==> src/rtl/lcd_pkg.sv <==
// Shared LCD definitions: command opcodes, sequencer state encoding and the
// power-up command/data table used by the init sequencer.
package lcd_pkg;

   localparam logic [7:0] CMD_SWRESET    = 8'h01;
   localparam logic [7:0] CMD_SLPOUT     = 8'h11;
   localparam logic [7:0] CMD_COLMOD     = 8'h3A;
   localparam logic [7:0] CMD_MADCTL     = 8'h36;
   localparam logic [7:0] CMD_INVON      = 8'h21;
   localparam logic [7:0] CMD_NORON      = 8'h13;
   localparam logic [7:0] CMD_DISPON     = 8'h29;
   localparam logic [7:0] CMD_SET_COLUMN = 8'h2A;
   localparam logic [7:0] CMD_SET_PAGE   = 8'h2B;
   localparam logic [7:0] CMD_WRITE_RAM  = 8'h2C;

   localparam int unsigned CNT_W    = 22;
   localparam logic [3:0]  SEQ_LAST = 4'd8;

   typedef struct packed {
      logic       dc;
      logic [7:0] byte_val;
      logic       delay_after;
   } seq_entry_t;

   typedef enum logic [2:0] {
      StIdle, StHwrstLow, StHwrstWait, StLoad, StSend, StDelay, StDone
   } state_e;

   function automatic seq_entry_t seq_entry(input logic [3:0] idx,
                                            input logic [7:0] colmod_val,
                                            input logic [7:0] madctl_val);
      seq_entry_t e;
      e = '{dc: 1'b0, byte_val: 8'h00, delay_after: 1'b0};
      case (idx)
         4'd0:    e = '{dc: 1'b0, byte_val: CMD_SWRESET, delay_after: 1'b1};
         4'd1:    e = '{dc: 1'b0, byte_val: CMD_SLPOUT,  delay_after: 1'b1};
         4'd2:    e = '{dc: 1'b0, byte_val: CMD_COLMOD,  delay_after: 1'b0};
         4'd3:    e = '{dc: 1'b1, byte_val: colmod_val,  delay_after: 1'b0};
         4'd4:    e = '{dc: 1'b0, byte_val: CMD_MADCTL,  delay_after: 1'b0};
         4'd5:    e = '{dc: 1'b1, byte_val: madctl_val,  delay_after: 1'b0};
         4'd6:    e = '{dc: 1'b0, byte_val: CMD_INVON,   delay_after: 1'b0};
         4'd7:    e = '{dc: 1'b0, byte_val: CMD_NORON,   delay_after: 1'b0};
         4'd8:    e = '{dc: 1'b0, byte_val: CMD_DISPON,  delay_after: 1'b1};
         default: e = '{dc: 1'b0, byte_val: 8'h00,       delay_after: 1'b0};
      endcase
      return e;
   endfunction

endpackage

==> src/rtl/lcd_delay_timer.sv <==
// Cycle counter that raises o_term in the N-th enabled cycle (N=0 behaves as 1)
// and restarts itself on terminal count or clear.
module lcd_delay_timer
   import lcd_pkg::*;
(
   input  logic             i_clk,
   input  logic             i_rst,
   input  logic             i_clear,
   input  logic             i_en,
   input  logic [CNT_W-1:0] i_limit,
   output logic             o_term
);

   logic [CNT_W-1:0] r_cnt;

   assign o_term = i_en && ((i_limit == '0) || (r_cnt >= i_limit - CNT_W'(1)));

   always_ff @(posedge i_clk or posedge i_rst) begin
      if (i_rst) begin
         r_cnt <= '0;
      end else if (i_clear || o_term) begin
         r_cnt <= '0;
      end else if (i_en) begin
         r_cnt <= r_cnt + CNT_W'(1);
      end
   end

endmodule

==> src/rtl/lcd_init_seq.sv <==
// Power-up sequencer for the SPI LCD: panel hardware reset, fixed command/data
// sequence with settle delays, then a one-cycle o_done to the picture drawer.
module lcd_init_seq
   import lcd_pkg::*;
#(
   parameter int unsigned DELAY      = 2_700_000,
   parameter int unsigned RST_PULSE  = 270,
   parameter logic [7:0]  COLMOD_VAL = 8'h66,
   parameter logic [7:0]  MADCTL_VAL = 8'h00
) (
   input  logic       i_clk,
   input  logic       i_rst,
   input  logic       i_start,
   input  logic       i_byte_done,
   output logic [7:0] o_byte,
   output logic       o_dc,
   output logic       o_we,
   output logic       o_lcd_rst,
   output logic       o_busy,
   output logic       o_done
);

   localparam logic [CNT_W-1:0] DELAY_CNT = CNT_W'(DELAY);
   localparam logic [CNT_W-1:0] RST_CNT   = CNT_W'(RST_PULSE);

   state_e           r_state;
   logic [3:0]       r_index;
   logic             w_tmr_en;
   logic             w_term;
   logic [CNT_W-1:0] w_limit;
   seq_entry_t       w_entry;

   // One timer serves all wait states; it is held cleared everywhere else.
   assign w_tmr_en = (r_state == StHwrstLow) || (r_state == StHwrstWait) ||
                     (r_state == StDelay);
   assign w_limit  = (r_state == StHwrstLow) ? RST_CNT : DELAY_CNT;
   assign w_entry  = seq_entry(r_index, COLMOD_VAL, MADCTL_VAL);

   lcd_delay_timer u_timer (
      .i_clk   (i_clk),
      .i_rst   (i_rst),
      .i_clear (!w_tmr_en),
      .i_en    (w_tmr_en),
      .i_limit (w_limit),
      .o_term  (w_term)
   );

   always_ff @(posedge i_clk or posedge i_rst) begin
      if (i_rst) begin
         r_state   <= StIdle;
         r_index   <= '0;
         o_byte    <= '0;
         o_dc      <= 1'b0;
         o_we      <= 1'b0;
         o_lcd_rst <= 1'b1;
         o_busy    <= 1'b0;
         o_done    <= 1'b0;
      end else begin
         o_we   <= 1'b0;
         o_done <= 1'b0;
         unique case (r_state)
            StIdle: begin
               if (i_start) begin
                  r_index   <= '0;
                  o_busy    <= 1'b1;
                  o_lcd_rst <= 1'b0;
                  r_state   <= StHwrstLow;
               end
            end
            StHwrstLow: begin
               if (w_term) begin
                  o_lcd_rst <= 1'b1;
                  r_state   <= StHwrstWait;
               end
            end
            StHwrstWait: begin
               if (w_term) r_state <= StLoad;
            end
            StLoad: begin
               o_byte  <= w_entry.byte_val;
               o_dc    <= w_entry.dc;
               o_we    <= 1'b1;
               r_state <= StSend;
            end
            StSend: begin
               if (i_byte_done) begin
                  if (w_entry.delay_after) begin
                     r_state <= StDelay;
                  end else if (r_index == SEQ_LAST) begin
                     r_state <= StDone;
                  end else begin
                     r_index <= r_index + 4'd1;
                     r_state <= StLoad;
                  end
               end
            end
            StDelay: begin
               if (w_term) begin
                  if (r_index == SEQ_LAST) begin
                     r_state <= StDone;
                  end else begin
                     r_index <= r_index + 4'd1;
                     r_state <= StLoad;
                  end
               end
            end
            StDone: begin
               o_done  <= 1'b1;
               o_busy  <= 1'b0;
               r_state <= StIdle;
            end
            default: r_state <= StIdle;
         endcase
      end
   end

endmodule
==> config.mk <==
export PLATFORM = asap7
export DESIGN_NAME = lcd_init_seq
export DESIGN_NICKNAME = d
export VERILOG_FILES = /design/src/rtl/lcd_pkg.sv /design/src/rtl/lcd_delay_timer.sv /design/src/rtl/lcd_init_seq.sv
export SDC_FILE = /design/constraint.sdc
export NUM_CORES = 1
export LEC_CHECK = 0
export BUFFER_PORTS_ARGS = -buffer_cell BUFx4_ASAP7_75t_R
export CAP_MARGIN = 20
export CORE_MARGIN = 1
export CORE_UTILIZATION = 55
export CORNER = TC
export DETAILED_ROUTE_END_ITERATION = 6
export PLACE_DENSITY = 0.81
export RECOVER_POWER = 25
export SLEW_MARGIN = 20
export SYNTH_ARGS = -nofsm -noshare
export SYNTH_HDL_FRONTEND = slang
export SYNTH_SLANG_ARGS = --single-unit
export TNS_END_PERCENT = 10
==> constraint.sdc <==
# times in ps, capacitances in fF
create_clock -name i_clk -period 360 [get_ports i_clk]
set_input_delay 18 -clock i_clk [delete_from_list [all_inputs] [get_ports i_clk]]
set_output_delay 18 -clock i_clk [all_outputs]
set_load 1 [all_outputs]
* After elaboration in Yosys (flattened, before gate mapping)
Memory sizes are Yosys's and may differ from the RTL's.
Index checks and enable logic that the tools add are counted.
** Operators by class
- Add/subtract/negate cells :: 3
- $lt $le $gt $ge :: 1
- Equality and inequality tests :: 13
- Multiplexer cells :: 24
- Reduce and logical (&&, ||, !) cells :: 16
** Operators by type and width (count)
- 22-bit 2-to-1 mux :: 3
- 22-bit by 1-bit adder with 22-bit output (second input constant) :: 1
- 22-bit >= comparator :: 1
- 22-bit zero test :: 1
- 22-bit by 1-bit subtractor with 22-bit output (second input constant) :: 1
- 3-bit 2-to-1 mux :: 7
- 4-bit 2-to-1 mux :: 5
- 3-bit case mux with 6 select lines :: 1
- 4-bit case mux with 3 select lines :: 1
- 5-bit AND reduction :: 2
- 3-bit == test (second input constant) :: 3
- 3-bit by 2-bit == test with 1-bit output (second input constant) :: 2
- 2-bit by 1-bit != test with 1-bit output (second input constant) :: 3
- 2-bit != test (second input constant) :: 3
- 2-bit nonzero test :: 3
- 1-bit 2-to-1 mux :: 5
- 4-bit by 1-bit adder with 4-bit output (second input constant) :: 1
- 4-bit == test (second input constant) :: 1
- 1-bit logical OR :: 4
- 1-bit case mux with 2 select lines :: 2
- 3-bit by 1-bit == test with 1-bit output (second input constant) :: 1
- 3-bit zero test :: 1
- 3-bit AND reduction :: 1
- 3-bit nonzero test :: 1
- other kinds (3) :: 3
** Storage, ports and cells
- Bits in registers :: 42
- ROM bits :: 144
- Output and inout bits :: 13
- Logic and storage cells :: 67
- Memories :: 1
** Memory list
- (name not given) :: words 16, width 9, read ports 1, clocked after Yosys merged registers in 0, wr ports 0, RTL line lcd_pkg.sv:34 : case (idx)

* Depth between registers and ports, before layout
Gate-level depths: netlist (run 1).
- Word-level depth :: 8
- Mapped depth :: 9
- Depth with buffers taken out :: 7

* Hierarchy
Synthesis (run 1) repeated with hierarchy kept, for this count alone.
** Second synthesis, totals
- Cell total of the unflattened synthesis :: 400
- Area, all modules :: 51.394 µm²
** By module, submodules not included
- lcd_delay_timer :: instances 1, cells an instance 271, area an instance 33.957 µm²
- lcd_init_seq :: instances 1, cells an instance 129, area an instance 17.438 µm²

* Least setup slack after synthesis (run 1)
No wires, ideal clock.
- Kind :: register -> register
- Start point :: register u_timer.r_cnt[0]
- End point :: register u_timer.r_cnt[20]
- Setup time :: 18.5 ps
- Data arrival time :: 380.2 ps
- Path slack :: -38.7 ps
- Cell stages (with the launch flop) :: 8
- Path buffers :: 0
- Path through :: DFFASRHQNx1 -> OR5x1 -> OR5x1 -> OR4x1 -> OR3x1 -> OR2x2 -> XOR2x2 -> AND2x4
** Between the ends
- Word-level cells in the longest chain between the ends :: 5
- Elaborated cells between the ends (all ways) :: 8
** RTL lines
- start: declaration :: RTL line lcd_delay_timer.sv:14 : logic [CNT_W-1:0] r_cnt;
- start signal: assignment :: RTL line lcd_delay_timer.sv:24 : r_cnt <= r_cnt + CNT_W'(1);
- 22-bit >= comparator :: RTL line lcd_delay_timer.sv:16 : assign o_term = i_en && ((i_limit == '0) || (r_cnt >= i_limit - CNT_W'(1)));
- 1-bit logical OR :: RTL line lcd_delay_timer.sv:16
- 1-bit logical AND :: RTL line lcd_delay_timer.sv:16
- 1-bit logical OR :: RTL line lcd_delay_timer.sv:21 : end else if (i_clear || o_term) begin
- 22-bit 2-to-1 mux / 2-bit nonzero test (equally long branches)
Several ways; a longest one is shown, not always the timed one. The select of a mux whose other input is x is not followed.
A chain may end at the register's enable or synchronous reset.

* Final worst setup path (run 1)
- Start point :: register u_timer.r_cnt[2]
- End point :: register u_timer.r_cnt[20]
Same word-level chain as after synthesis.

==> impl_metrics.yaml, run 1 <==
run_status:
  status: "completed"
detailed_routing:
  num_vias: 2577
  drc: 0
  drt_iter0_drc: 89
  vias_per_cell: 6.52
  ant_nets: 0
  firstDrtPassIters: 4
  routed_wl_um: 622
  wl_per_cell_um: 1.57
timing:
  setup_viol: 0
  max_freq_ghz: 2.82
  drv_slew: 0
  finalHoldWorstSlack_ps: 12.0
  worst_slew_pin_slew_ps: 191
  max_slew_margin_pct: 40.2
  final.setup_skew_ps: 6.36
  min_period_over_period_pct: 98.4
  timing_hold_violations_final: 0
  post-route-min-period_ps: 354
  rsz0062_at_grt: "true"
final_layout:
  seqCellArea_sq_um: 15.5
  multi_input_area_sq_um: 18.5
  fillers: 344
  utilization_pct: 68.7
  nets: 340
  diodes: 0
  layoutNonFillerInstCount: 395
  drive_gt1_share_pct: 30.6
  final_cell_area_sq_um: 43.3
  area_growth_pct: 19.9
yosys:
  synthSimpleGateAreaFrac_pct: 29.4
  ys_ff_latch: 41
  synth_compound_area_share_pct: 19.2
  yosysWarnings: 1
  synth_comb_area_leader: "simple AND/OR/NAND/NOR gates"
  synthAdderAreaFrac_pct: 0
  synth_xor_area_share_pct: 2.66
  synth_cells: 261
  yosys.cell_types.count: 31
  yosysSeqAreaShare_pct: 43.0
  netlist.area_leader.share_pct: 43.0
  netlist_top_cells_area: "DFFASRHQNx1 (43%), AND3x1 (7.3%), NAND2x1 (4.8%)"
  syn_area_sq_um: 36.1
  synth_area_per_cell_sq_um: 0.138
  synth.largest_area_cell: "DFFASRHQNx1"
global_route:
  grt_pass1_wl_um: 1050
  gr-usage-all-layers_pct: 7.81
  overflow: 0
  grt_pass1_vias: 2389
  grt_max_degree: 42
setup_path:
  worst-r2r-setup-slack_ps: 6
  max_stage_delay_ps: 67
  cp_cell_sequence: "OR5x1 > OR5x1 > OR4x1 > OR3x1 > OR2x2 > XOR2x2 > AND2x4"
  startpoint: "u_timer.r_cnt[2]"
  path_class: "flip-flop to flip-flop"
  crit_required_ps: 398
  end_kind: "flip-flop"
  critPathMaxFanout: 4
  path_buf_inv: 0
  r2r_end: "u_timer.r_cnt[20]"
  r2r_start: "u_timer.r_cnt[2]"
  crit_family: "simple AND/OR/NAND/NOR gates"
  worstRegToRegCells: 7
  cp.arrival_ps: 393
  crit_slowest_cell: "DFFASRHQNx1"
  cpMostUsedCell: "OR5x1"
  worstSetupStartpointType: "flip-flop"
run:
  maxCapViolations: 0
hold_path:
  holdPathEnd: "o_lcd_rst"
  min_path_cells: 4
  hp-start: "i_start"
  hp-class: "primary input to flip-flop"
clocking:
  clockRootBuffer: "BUFx2"
  cts_tree: "built"
  cts_made_buffers: 5
  clk_pin_slew_ps: 36
  cts_buffer_depth: 2
  clock-sinks: 41
  cts_resized: 0
  cts_htree_levels: 2
  clock_latency_ps: 55
  cts_setup_buffers: 0
floorplan:
  io_pins: 17
  rows: 29
  die-area_sq_um: 102
  die_w_um: 10.1
  die_y_um: 10.1
  initial_core_util_pct: 57.3
  core_area_sq_um: 63.0
placement:
  portBuffers: 15
  place_hpwl_um: 473
  gp_congestion: 0.596
  placed_cell_area_sq_um: 42.4
  dp.cells: 386
power:
  finalPower_mw: 0.433
  power_per_cell_area_nw_per_um2: 10000
  vdd_drop_max_v: 0.00248
  power.leakage_nw: 35.7
-- layout by cell type, fill, tap and decap left out, types with 3 or more instances in the layout --
cell         count
AND2x2          17
AND3x1          30
AND4x1           3
AO21x1          13
AO221x1          3
AO32x1           4
AOI211x1         3
AOI21x1          3
BUFx2            8
BUFx3           23
BUFx4           15
DFFASRHQNx1     41
INVx1           23
NAND2x1         20
NOR2x1           7
OA211x2          6
OA21x2           8
OAI21x1         13
OR2x2           12
OR3x1           16
OR4x1            5
OR5x1            3
TIEHIx1         41
XOR2x2           4
-- cell usage after synthesis, drive strengths merged --
cell type  count
AND2          18
AND3          30
AND4           3
AND5           2
AO21          13
AO22           2
AO221          3
AO32           4
AOI21          3
AOI211         3
BUF           13
DFFASRHQN     41
INV           23
NAND2         20
NAND3          1
NOR2           7
OA21           8
OA211          6
OA22           1
OA31           2
OA33           1
OAI21         13
OR2           12
OR3           16
OR4            5
OR5            3
TIEHI          1
TIELO          1
XNOR2          2
XOR2           4
-- cell type report --
type | count | share of cell area (%)
multi-input cells | 182 | 42.8
flip-flops and latches | 41 | 35.9
repair buffers | 41 | 8.86
tie cells | 42 | 4.24
well taps | 58 | 3.91
inverters | 23 | 2.32
clock buffers | 8 | 1.95
-- how the worst max path moves through the flow --
stage                                   end  slack, ps  cells past startpoint
final                     u_timer.r_cnt[20]          6                      7
after global routing      u_timer.r_cnt[20]         -5                      7
after CTS                 u_timer.r_cnt[20]          6                      7
after detailed placement  u_timer.r_cnt[20]         14                      7
after global placement    u_timer.r_cnt[20]         17                      7
after floorplan           u_timer.r_cnt[20]        -32                      7
-- kinds of logic after synthesis --
family / Yosys count
buf+inv: 36
compound gates: 59
other cells: 2
xor+xnor: 6
simple gates: 117
flops: 41
-- routing by layer --
| layer | track usage [%] | routed length, um | vias to the layer above |
|---|---|---|---|
| M1 | - | - | 1020 |
| M2 | 17.3 | 222 | 1392 |
| M3 | 17.0 | 336 | 150 |
| M4 | 1.87 | 52 | 15 |
| M5 | 1.73 | 11 | 0 |
| M6 | 0 | 0 | 0 |
| M7 | 0 | 0 | - |
-- where the power goes --
part           internal, mW  leakage [nW]  switching, mW
Clock                0.0400          1.02         0.0431
Combinational         0.103          28.5          0.114
Sequential            0.117          6.16         0.0155
-- flip-flops by register name (all words and copies together) (netlist names) --
signal and flops:
o_byte 7, r_state 3, o_dc 1, o_busy 1
r_index 4, u_timer.r_cnt 22, o_lcd_rst 1, o_we 1
o_done 1
-- per-stage QoR --
| step | TNS [ps] | worst slack (ps) |
|---|---|---|
| floorplan | -45.7 | -31.6 |
| global placement | 0 | 16.9 |
| detailed placement | 0 | 13.8 |
| CTS | 0 | 5.51 |
| global route | -4.80 | -4.80 |
| finish | 0 | 5.59 |
-- worst reg2reg max path, delay by kind of cell (launching register included) --
kind / cells / stage delay (ps)
and+or+nand+nor: 6 / 237
DFF: 1 / 67
xor gates and xnor gates: 1 / 35
-- timing repair --
item / in CTS / in global routing
endpoints found under the setup margin: 0 / 1
hold buffers: 1 / 0
hold endpoints to repair: 1 / 0
Note: power is estimated with default switching activity, not from simulation.
==> run 2: changes to the inputs <==
PLACE_DENSITY = 0.78   (was 0.81)
clock period = 390 ps   (was 360 ps; I/O delays follow)
==> run 2 against run 1 <==
Effect of this change: clock skew down 0.78 ps; first-iteration DRC count fell by 36%; core utilization shrank 1.4 points; sequential cell count did not move; count of clock-buffer cells in the layout down 2; die area is the same; cell area down 2.1%; non-clock buffer count shrank 8.
==> impl_metrics.yaml, run 2 (same netlist as run 1, synthesis figures left out) <==
clocking:
  cts_tree: "built"
  clock_latency_ps: 55
  cts_buffer_depth: 2
  cts_htree_levels: 2
  cts_resized: 0
  cts_made_buffers: 5
  cts_setup_buffers: 0
  clk_pin_slew_ps: 39
  clockRootBuffer: "BUFx2"
  cts_hold_buf: 2
  clock-sinks: 41
hold_path:
  hp-class: "primary input to async pin"
timing:
  setup_viol: 0
  max_freq_ghz: 2.67
  max_slew_margin_pct: 59.7
  finalHoldWorstSlack_ps: 11.0
  drv_slew: 0
  rsz0062_at_grt: "false"
  worst_slew_pin_slew_ps: 129
  setup_tns_ps: 0
  post-route-min-period_ps: 374
  timing_hold_violations_final: 0
  min_period_over_period_pct: 95.9
  final.setup_skew_ps: 5.58
power:
  p_comb_share_pct: 49.6
  clkPwrFrac_pct: 17.7
  power.leakage_nw: 33.6
  swShare_pct: 41.6
  switching_power_mw: 0.159
  finalPower_mw: 0.383
  p_int_mw: 0.224
  pwr-share-seq_pct: 32.7
  power_per_cell_area_nw_per_um2: 9040
  vdd_drop_max_v: 0.00253
final_layout:
  drive_gt1_share_pct: 28.9
  largestRegisters: "u_timer.r_cnt (22), o_byte (7), r_index (4)"
  final_cell_mix: "DFFASRHQNx1 (41), TIEHIx1 (41), AND3x1 (30)"
  area_growth_pct: 17.4
  largest_reg_flops: 22
  diodes: 0
  nets: 332
  largest-register: "u_timer.r_cnt"
  layoutNonFillerInstCount: 387
global_route:
  grt_use_m4_pct: 2.03
  overflow: 0
  gr-usage-all-layers_pct: 7.68
  grt.m2_usage_pct: 17.8
  grt_use_m3_pct: 15.7
  grt_pass1_wl_um: 1030
  grt_pass1_vias: 2389
  top_usage_layer: "M2"
  grt_max_degree: 28
floorplan:
  die_w_um: 10.1
  die-area_sq_um: 102
  io_pins: 17
  initial_core_util_pct: 57.3
  die_y_um: 10.1
  rows: 29
  core_area_sq_um: 63.0
detailed_routing:
  drc: 0
  wl_per_cell_um: 1.56
  vias_per_cell: 6.76
  wl_m4_um: 49
  firstDrtPassIters: 4
  wl_m3_um: 305
  routed_wl_um: 605
  wl_m2_um: 239
  drt_iter0_drc: 57
  ant_nets: 0
  num_vias: 2616
setup_path:
  end_kind: "flip-flop"
  path_class: "flip-flop to flip-flop"
  crit_required_ps: 429
  worstSetupStartpointType: "flip-flop"
  critPathMaxFanout: 4
  cp.arrival_ps: 412
run_status:
  status: "completed"
placement:
  dp.cells: 377
  place_hpwl_um: 457
  gp_congestion: 0.564
  portBuffers: 15
run:
  maxCapViolations: 0
run 2: worst paths after layout:
check	from	endpoint	slack (ps)	cells after the start
max	u_timer.r_cnt[3]	u_timer.r_cnt[20]	16	7
min	i_rst	o_we	11	3
max reg2reg	u_timer.r_cnt[3]	u_timer.r_cnt[20]	16	7
min reg2reg	o_busy	o_busy	54	1
max in group asynchronous	i_rst	u_timer.r_cnt[19]	257	4
min in group i_clk	i_start	o_lcd_rst	13	4
run 2: power groups by stage:
stage	combinational (mW)	clock, mW	sequential [mW]
final	0.190	0.0679	0.125
after global routing	0.199	0.0723	0.126
after CTS	0.190	0.0689	0.125
after detailed placement	0.189	0	0.129
after global placement	0.187	0	0.128
after floorplan	0.155	0	0.127
run 2: per-layer routing:
metal  vias up  part of all wire, %
M1        1004                    -
M2        1449                   40
M3         142                   50
M4          21                  8.1
M5           0                  1.8
M6           0                    0
M7           -                    0
run 2: area by class of cell:
| class | instances | area (sq um) |
|---|---|---|
| tap | 58 | 1.69 |
| timing repair buffer | 33 | 3.06 |
| multi-input combinational | 182 | 18.5 |
| clock buffer | 6 | 0.569 |
| inverter | 23 | 1.01 |
| sequential | 41 | 15.5 |
| tie | 42 | 1.84 |
| fill | 374 | 20.6 |
| clock inverter | 2 | 0.146 |
run 2: metrics by stage:
step / instance area [sq um] / util, % / worst slack (ps)
floorplan: 37.9 / - / -1.56
finish: 42.4 / 67.3 / 16.2
detailed placement: 41.5 / 65.9 / 26.3
CTS: 42.4 / 67.3 / 17.4
global placement: 41.5 / 65.9 / 29.6
global route: 42.4 / 67.3 / 7.82
run 2: worst max-delay path, stage by stage (launching register included):
cell and delay, ps:
DFFASRHQNx1 77, OR5x1 55, OR5x1 51, OR4x1 50, OR3x1 40, OR2x2 31, XOR2x2 35, AND2x4 18
==> run 3: changes to the inputs <==
GPL_TIMING_DRIVEN = 0   (was unset)
==> run 3 against run 2 <==
Effect of this change: combinational power is 5% higher; largest power group unchanged; clock power is 8.5% lower; critical endpoint unchanged; via count is 0.88% lower; largest cell class unchanged; critical path depth stayed put.
==> impl_metrics.yaml, run 3 (same netlist as run 1, synthesis figures left out) <==
run_status:
  status: "completed"
timing:
  drv_slew: 0
  setup_viol: 0
  finalWorstSetupSlack_ps: 8.97
  timing_hold_violations_final: 0
  rsz0062_at_grt: "false"
  max_freq_ghz: 2.62
  final.setup_skew_ps: 5.35
  worst_slew_pin_slew_ps: 145
  min_period_over_period_pct: 97.7
  setup_tns_ps: 0
  max_slew_margin_pct: 54.6
  post-route-min-period_ps: 381
power:
  vdd_drop_max_v: 0.00265
  power.leakage_nw: 33.6
  finalPower_mw: 0.382
  power_per_cell_area_nw_per_um2: 8970
final_layout:
  nets: 337
  final_cell_mix: "DFFASRHQNx1 (41), TIEHIx1 (41), AND3x1 (30)"
  largest_reg_flops: 22
  area_growth_pct: 17.8
  drive_gt1_share_pct: 29.7
  largestRegisters: "u_timer.r_cnt (22), o_byte (7), r_index (4)"
  largest-register: "u_timer.r_cnt"
  diodes: 0
  utilization_pct: 67.5
setup_path:
  path_class: "flip-flop to flip-flop"
  cp_cell_sequence: "OR5x1 > OR5x1 > OR4x1 > OR3x1 > OR2x2 > XOR2x2 > AND2x4"
  worst-r2r-setup-slack_ps: 9
  r2r_start: "u_timer.r_cnt[1]"
  max_stage_delay_ps: 68
  cp.arrival_ps: 420
  crit_slowest_cell: "DFFASRHQNx1"
  end_kind: "flip-flop"
  worstRegToRegCells: 7
  cpMostUsedCell: "OR5x1"
  worstSetupStartpointType: "flip-flop"
  critPathMaxFanout: 6
  crit_required_ps: 429
  r2r_end: "u_timer.r_cnt[20]"
detailed_routing:
  drt_iter0_drc: 65
  routed_wl_um: 626
  wl_m4_um: 38
  wl_m3_um: 318
  ant_nets: 0
  num_vias: 2593
  firstDrtPassIters: 4
  drc: 0
  top_layer_used: "M5"
  vias_per_cell: 6.63
  wl_per_cell_um: 1.60
  wl_m2_um: 254
global_route:
  grt_pass1_vias: 2358
  grt_max_degree: 26
  gr-usage-all-layers_pct: 7.99
  grt_pass1_wl_um: 1060
  overflow: 0
placement:
  place_hpwl_um: 460
  portBuffers: 15
  gp_congestion: 0.529
  post-place-ws_ps: -23.3
clocking:
  cts_htree_levels: 2
  cts_made_buffers: 5
  clockRootBuffer: "BUFx2"
  clock_latency_ps: 54
  cts_buffer_depth: 2
  clk_pin_slew_ps: 35
  clock-sinks: 41
  cts_tree: "built"
floorplan:
  die_y_um: 10.1
  initial_core_util_pct: 57.3
  die_w_um: 10.1
  die-area_sq_um: 102
  core_area_sq_um: 63.0
  rows: 29
  io_pins: 17
hold_path:
  min_path_cells: 4
  hp-class: "primary input to flip-flop"
  hp-start: "i_start"
  holdPathEnd: "o_lcd_rst"
run:
  maxCapViolations: 0
==> run 3: changes by cell type in the layout (fill, tap and decap cells not counted) <==
| cell | previous run | this run |
|---|---|---|
| BUFx8 | 0 | 1 |
| INVx3 | 2 | 0 |
| BUFx2 | 8 | 21 |
| BUFx3 | 15 | 8 |
| BUFx10 | 1 | 0 |
==> run 3: layer usage <==
layer	vias to the layer above	track usage, %
M7	-	0
M1	1013	-
M2	1442	18.8
M5	0	2.24
M3	120	16.2
M4	18	1.74
M6	0	0
==> run 3: layout make-up <==
type	count	area, sq um
fillers	347	20.5
multi-input cells	182	18.5
flip-flops and latches	41	15.5
repair buffers	25	2.35
tie cells	42	1.84
well taps	58	1.69
inverters	23	1.01
plain buffers	13	0.977
clock buffers	7	0.612
==> run 3: how the worst max path moves through the flow <==
stage                                 from                end  slack, ps
final                     u_timer.r_cnt[1]  u_timer.r_cnt[20]          9
after global routing      u_timer.r_cnt[1]  u_timer.r_cnt[20]          1
after CTS                 u_timer.r_cnt[2]  u_timer.r_cnt[20]          8
after detailed placement  u_timer.r_cnt[1]  u_timer.r_cnt[20]        -23
after global placement    u_timer.r_cnt[1]  u_timer.r_cnt[20]        -23
after floorplan           u_timer.r_cnt[1]  u_timer.r_cnt[20]         -2
==> run 3: what timing repair did <==
action / CTS / global route
setup buffers: 6 / 0
hold endpoints to repair: 17 / 0
pin swaps: 1 / 1
endpoints found under the setup margin: 2 / 9
hold buffers: 3 / 0
gates resized for setup: 0 / 2
==> run 3: worst max-delay path: cells and delay by family (launching register included) <==
kind             cells  cell delay (ps)
XOR/XNOR             1               35
flip-flops           1               68
AND/OR/NAND/NOR      6              263
==> run 3: stage by stage <==
stage,cell area (sq um),std cells,hold WS [ps]
after detailed placement,41.4,375,46.7
after floorplan,37.9,301,37.2
after global placement,41.1,374,56.4
after global routing,42.5,391,12.9
final,42.5,391,13.0
after CTS,42.8,391,12.3
==> run 3: power by group <==
group	internal, mW	total (mW)	switching (mW)
combinational	0.0914	0.200	0.109
clock	0.0242	0.0621	0.0379
sequential	0.108	0.119	0.0113
total	0.224	0.382	0.158
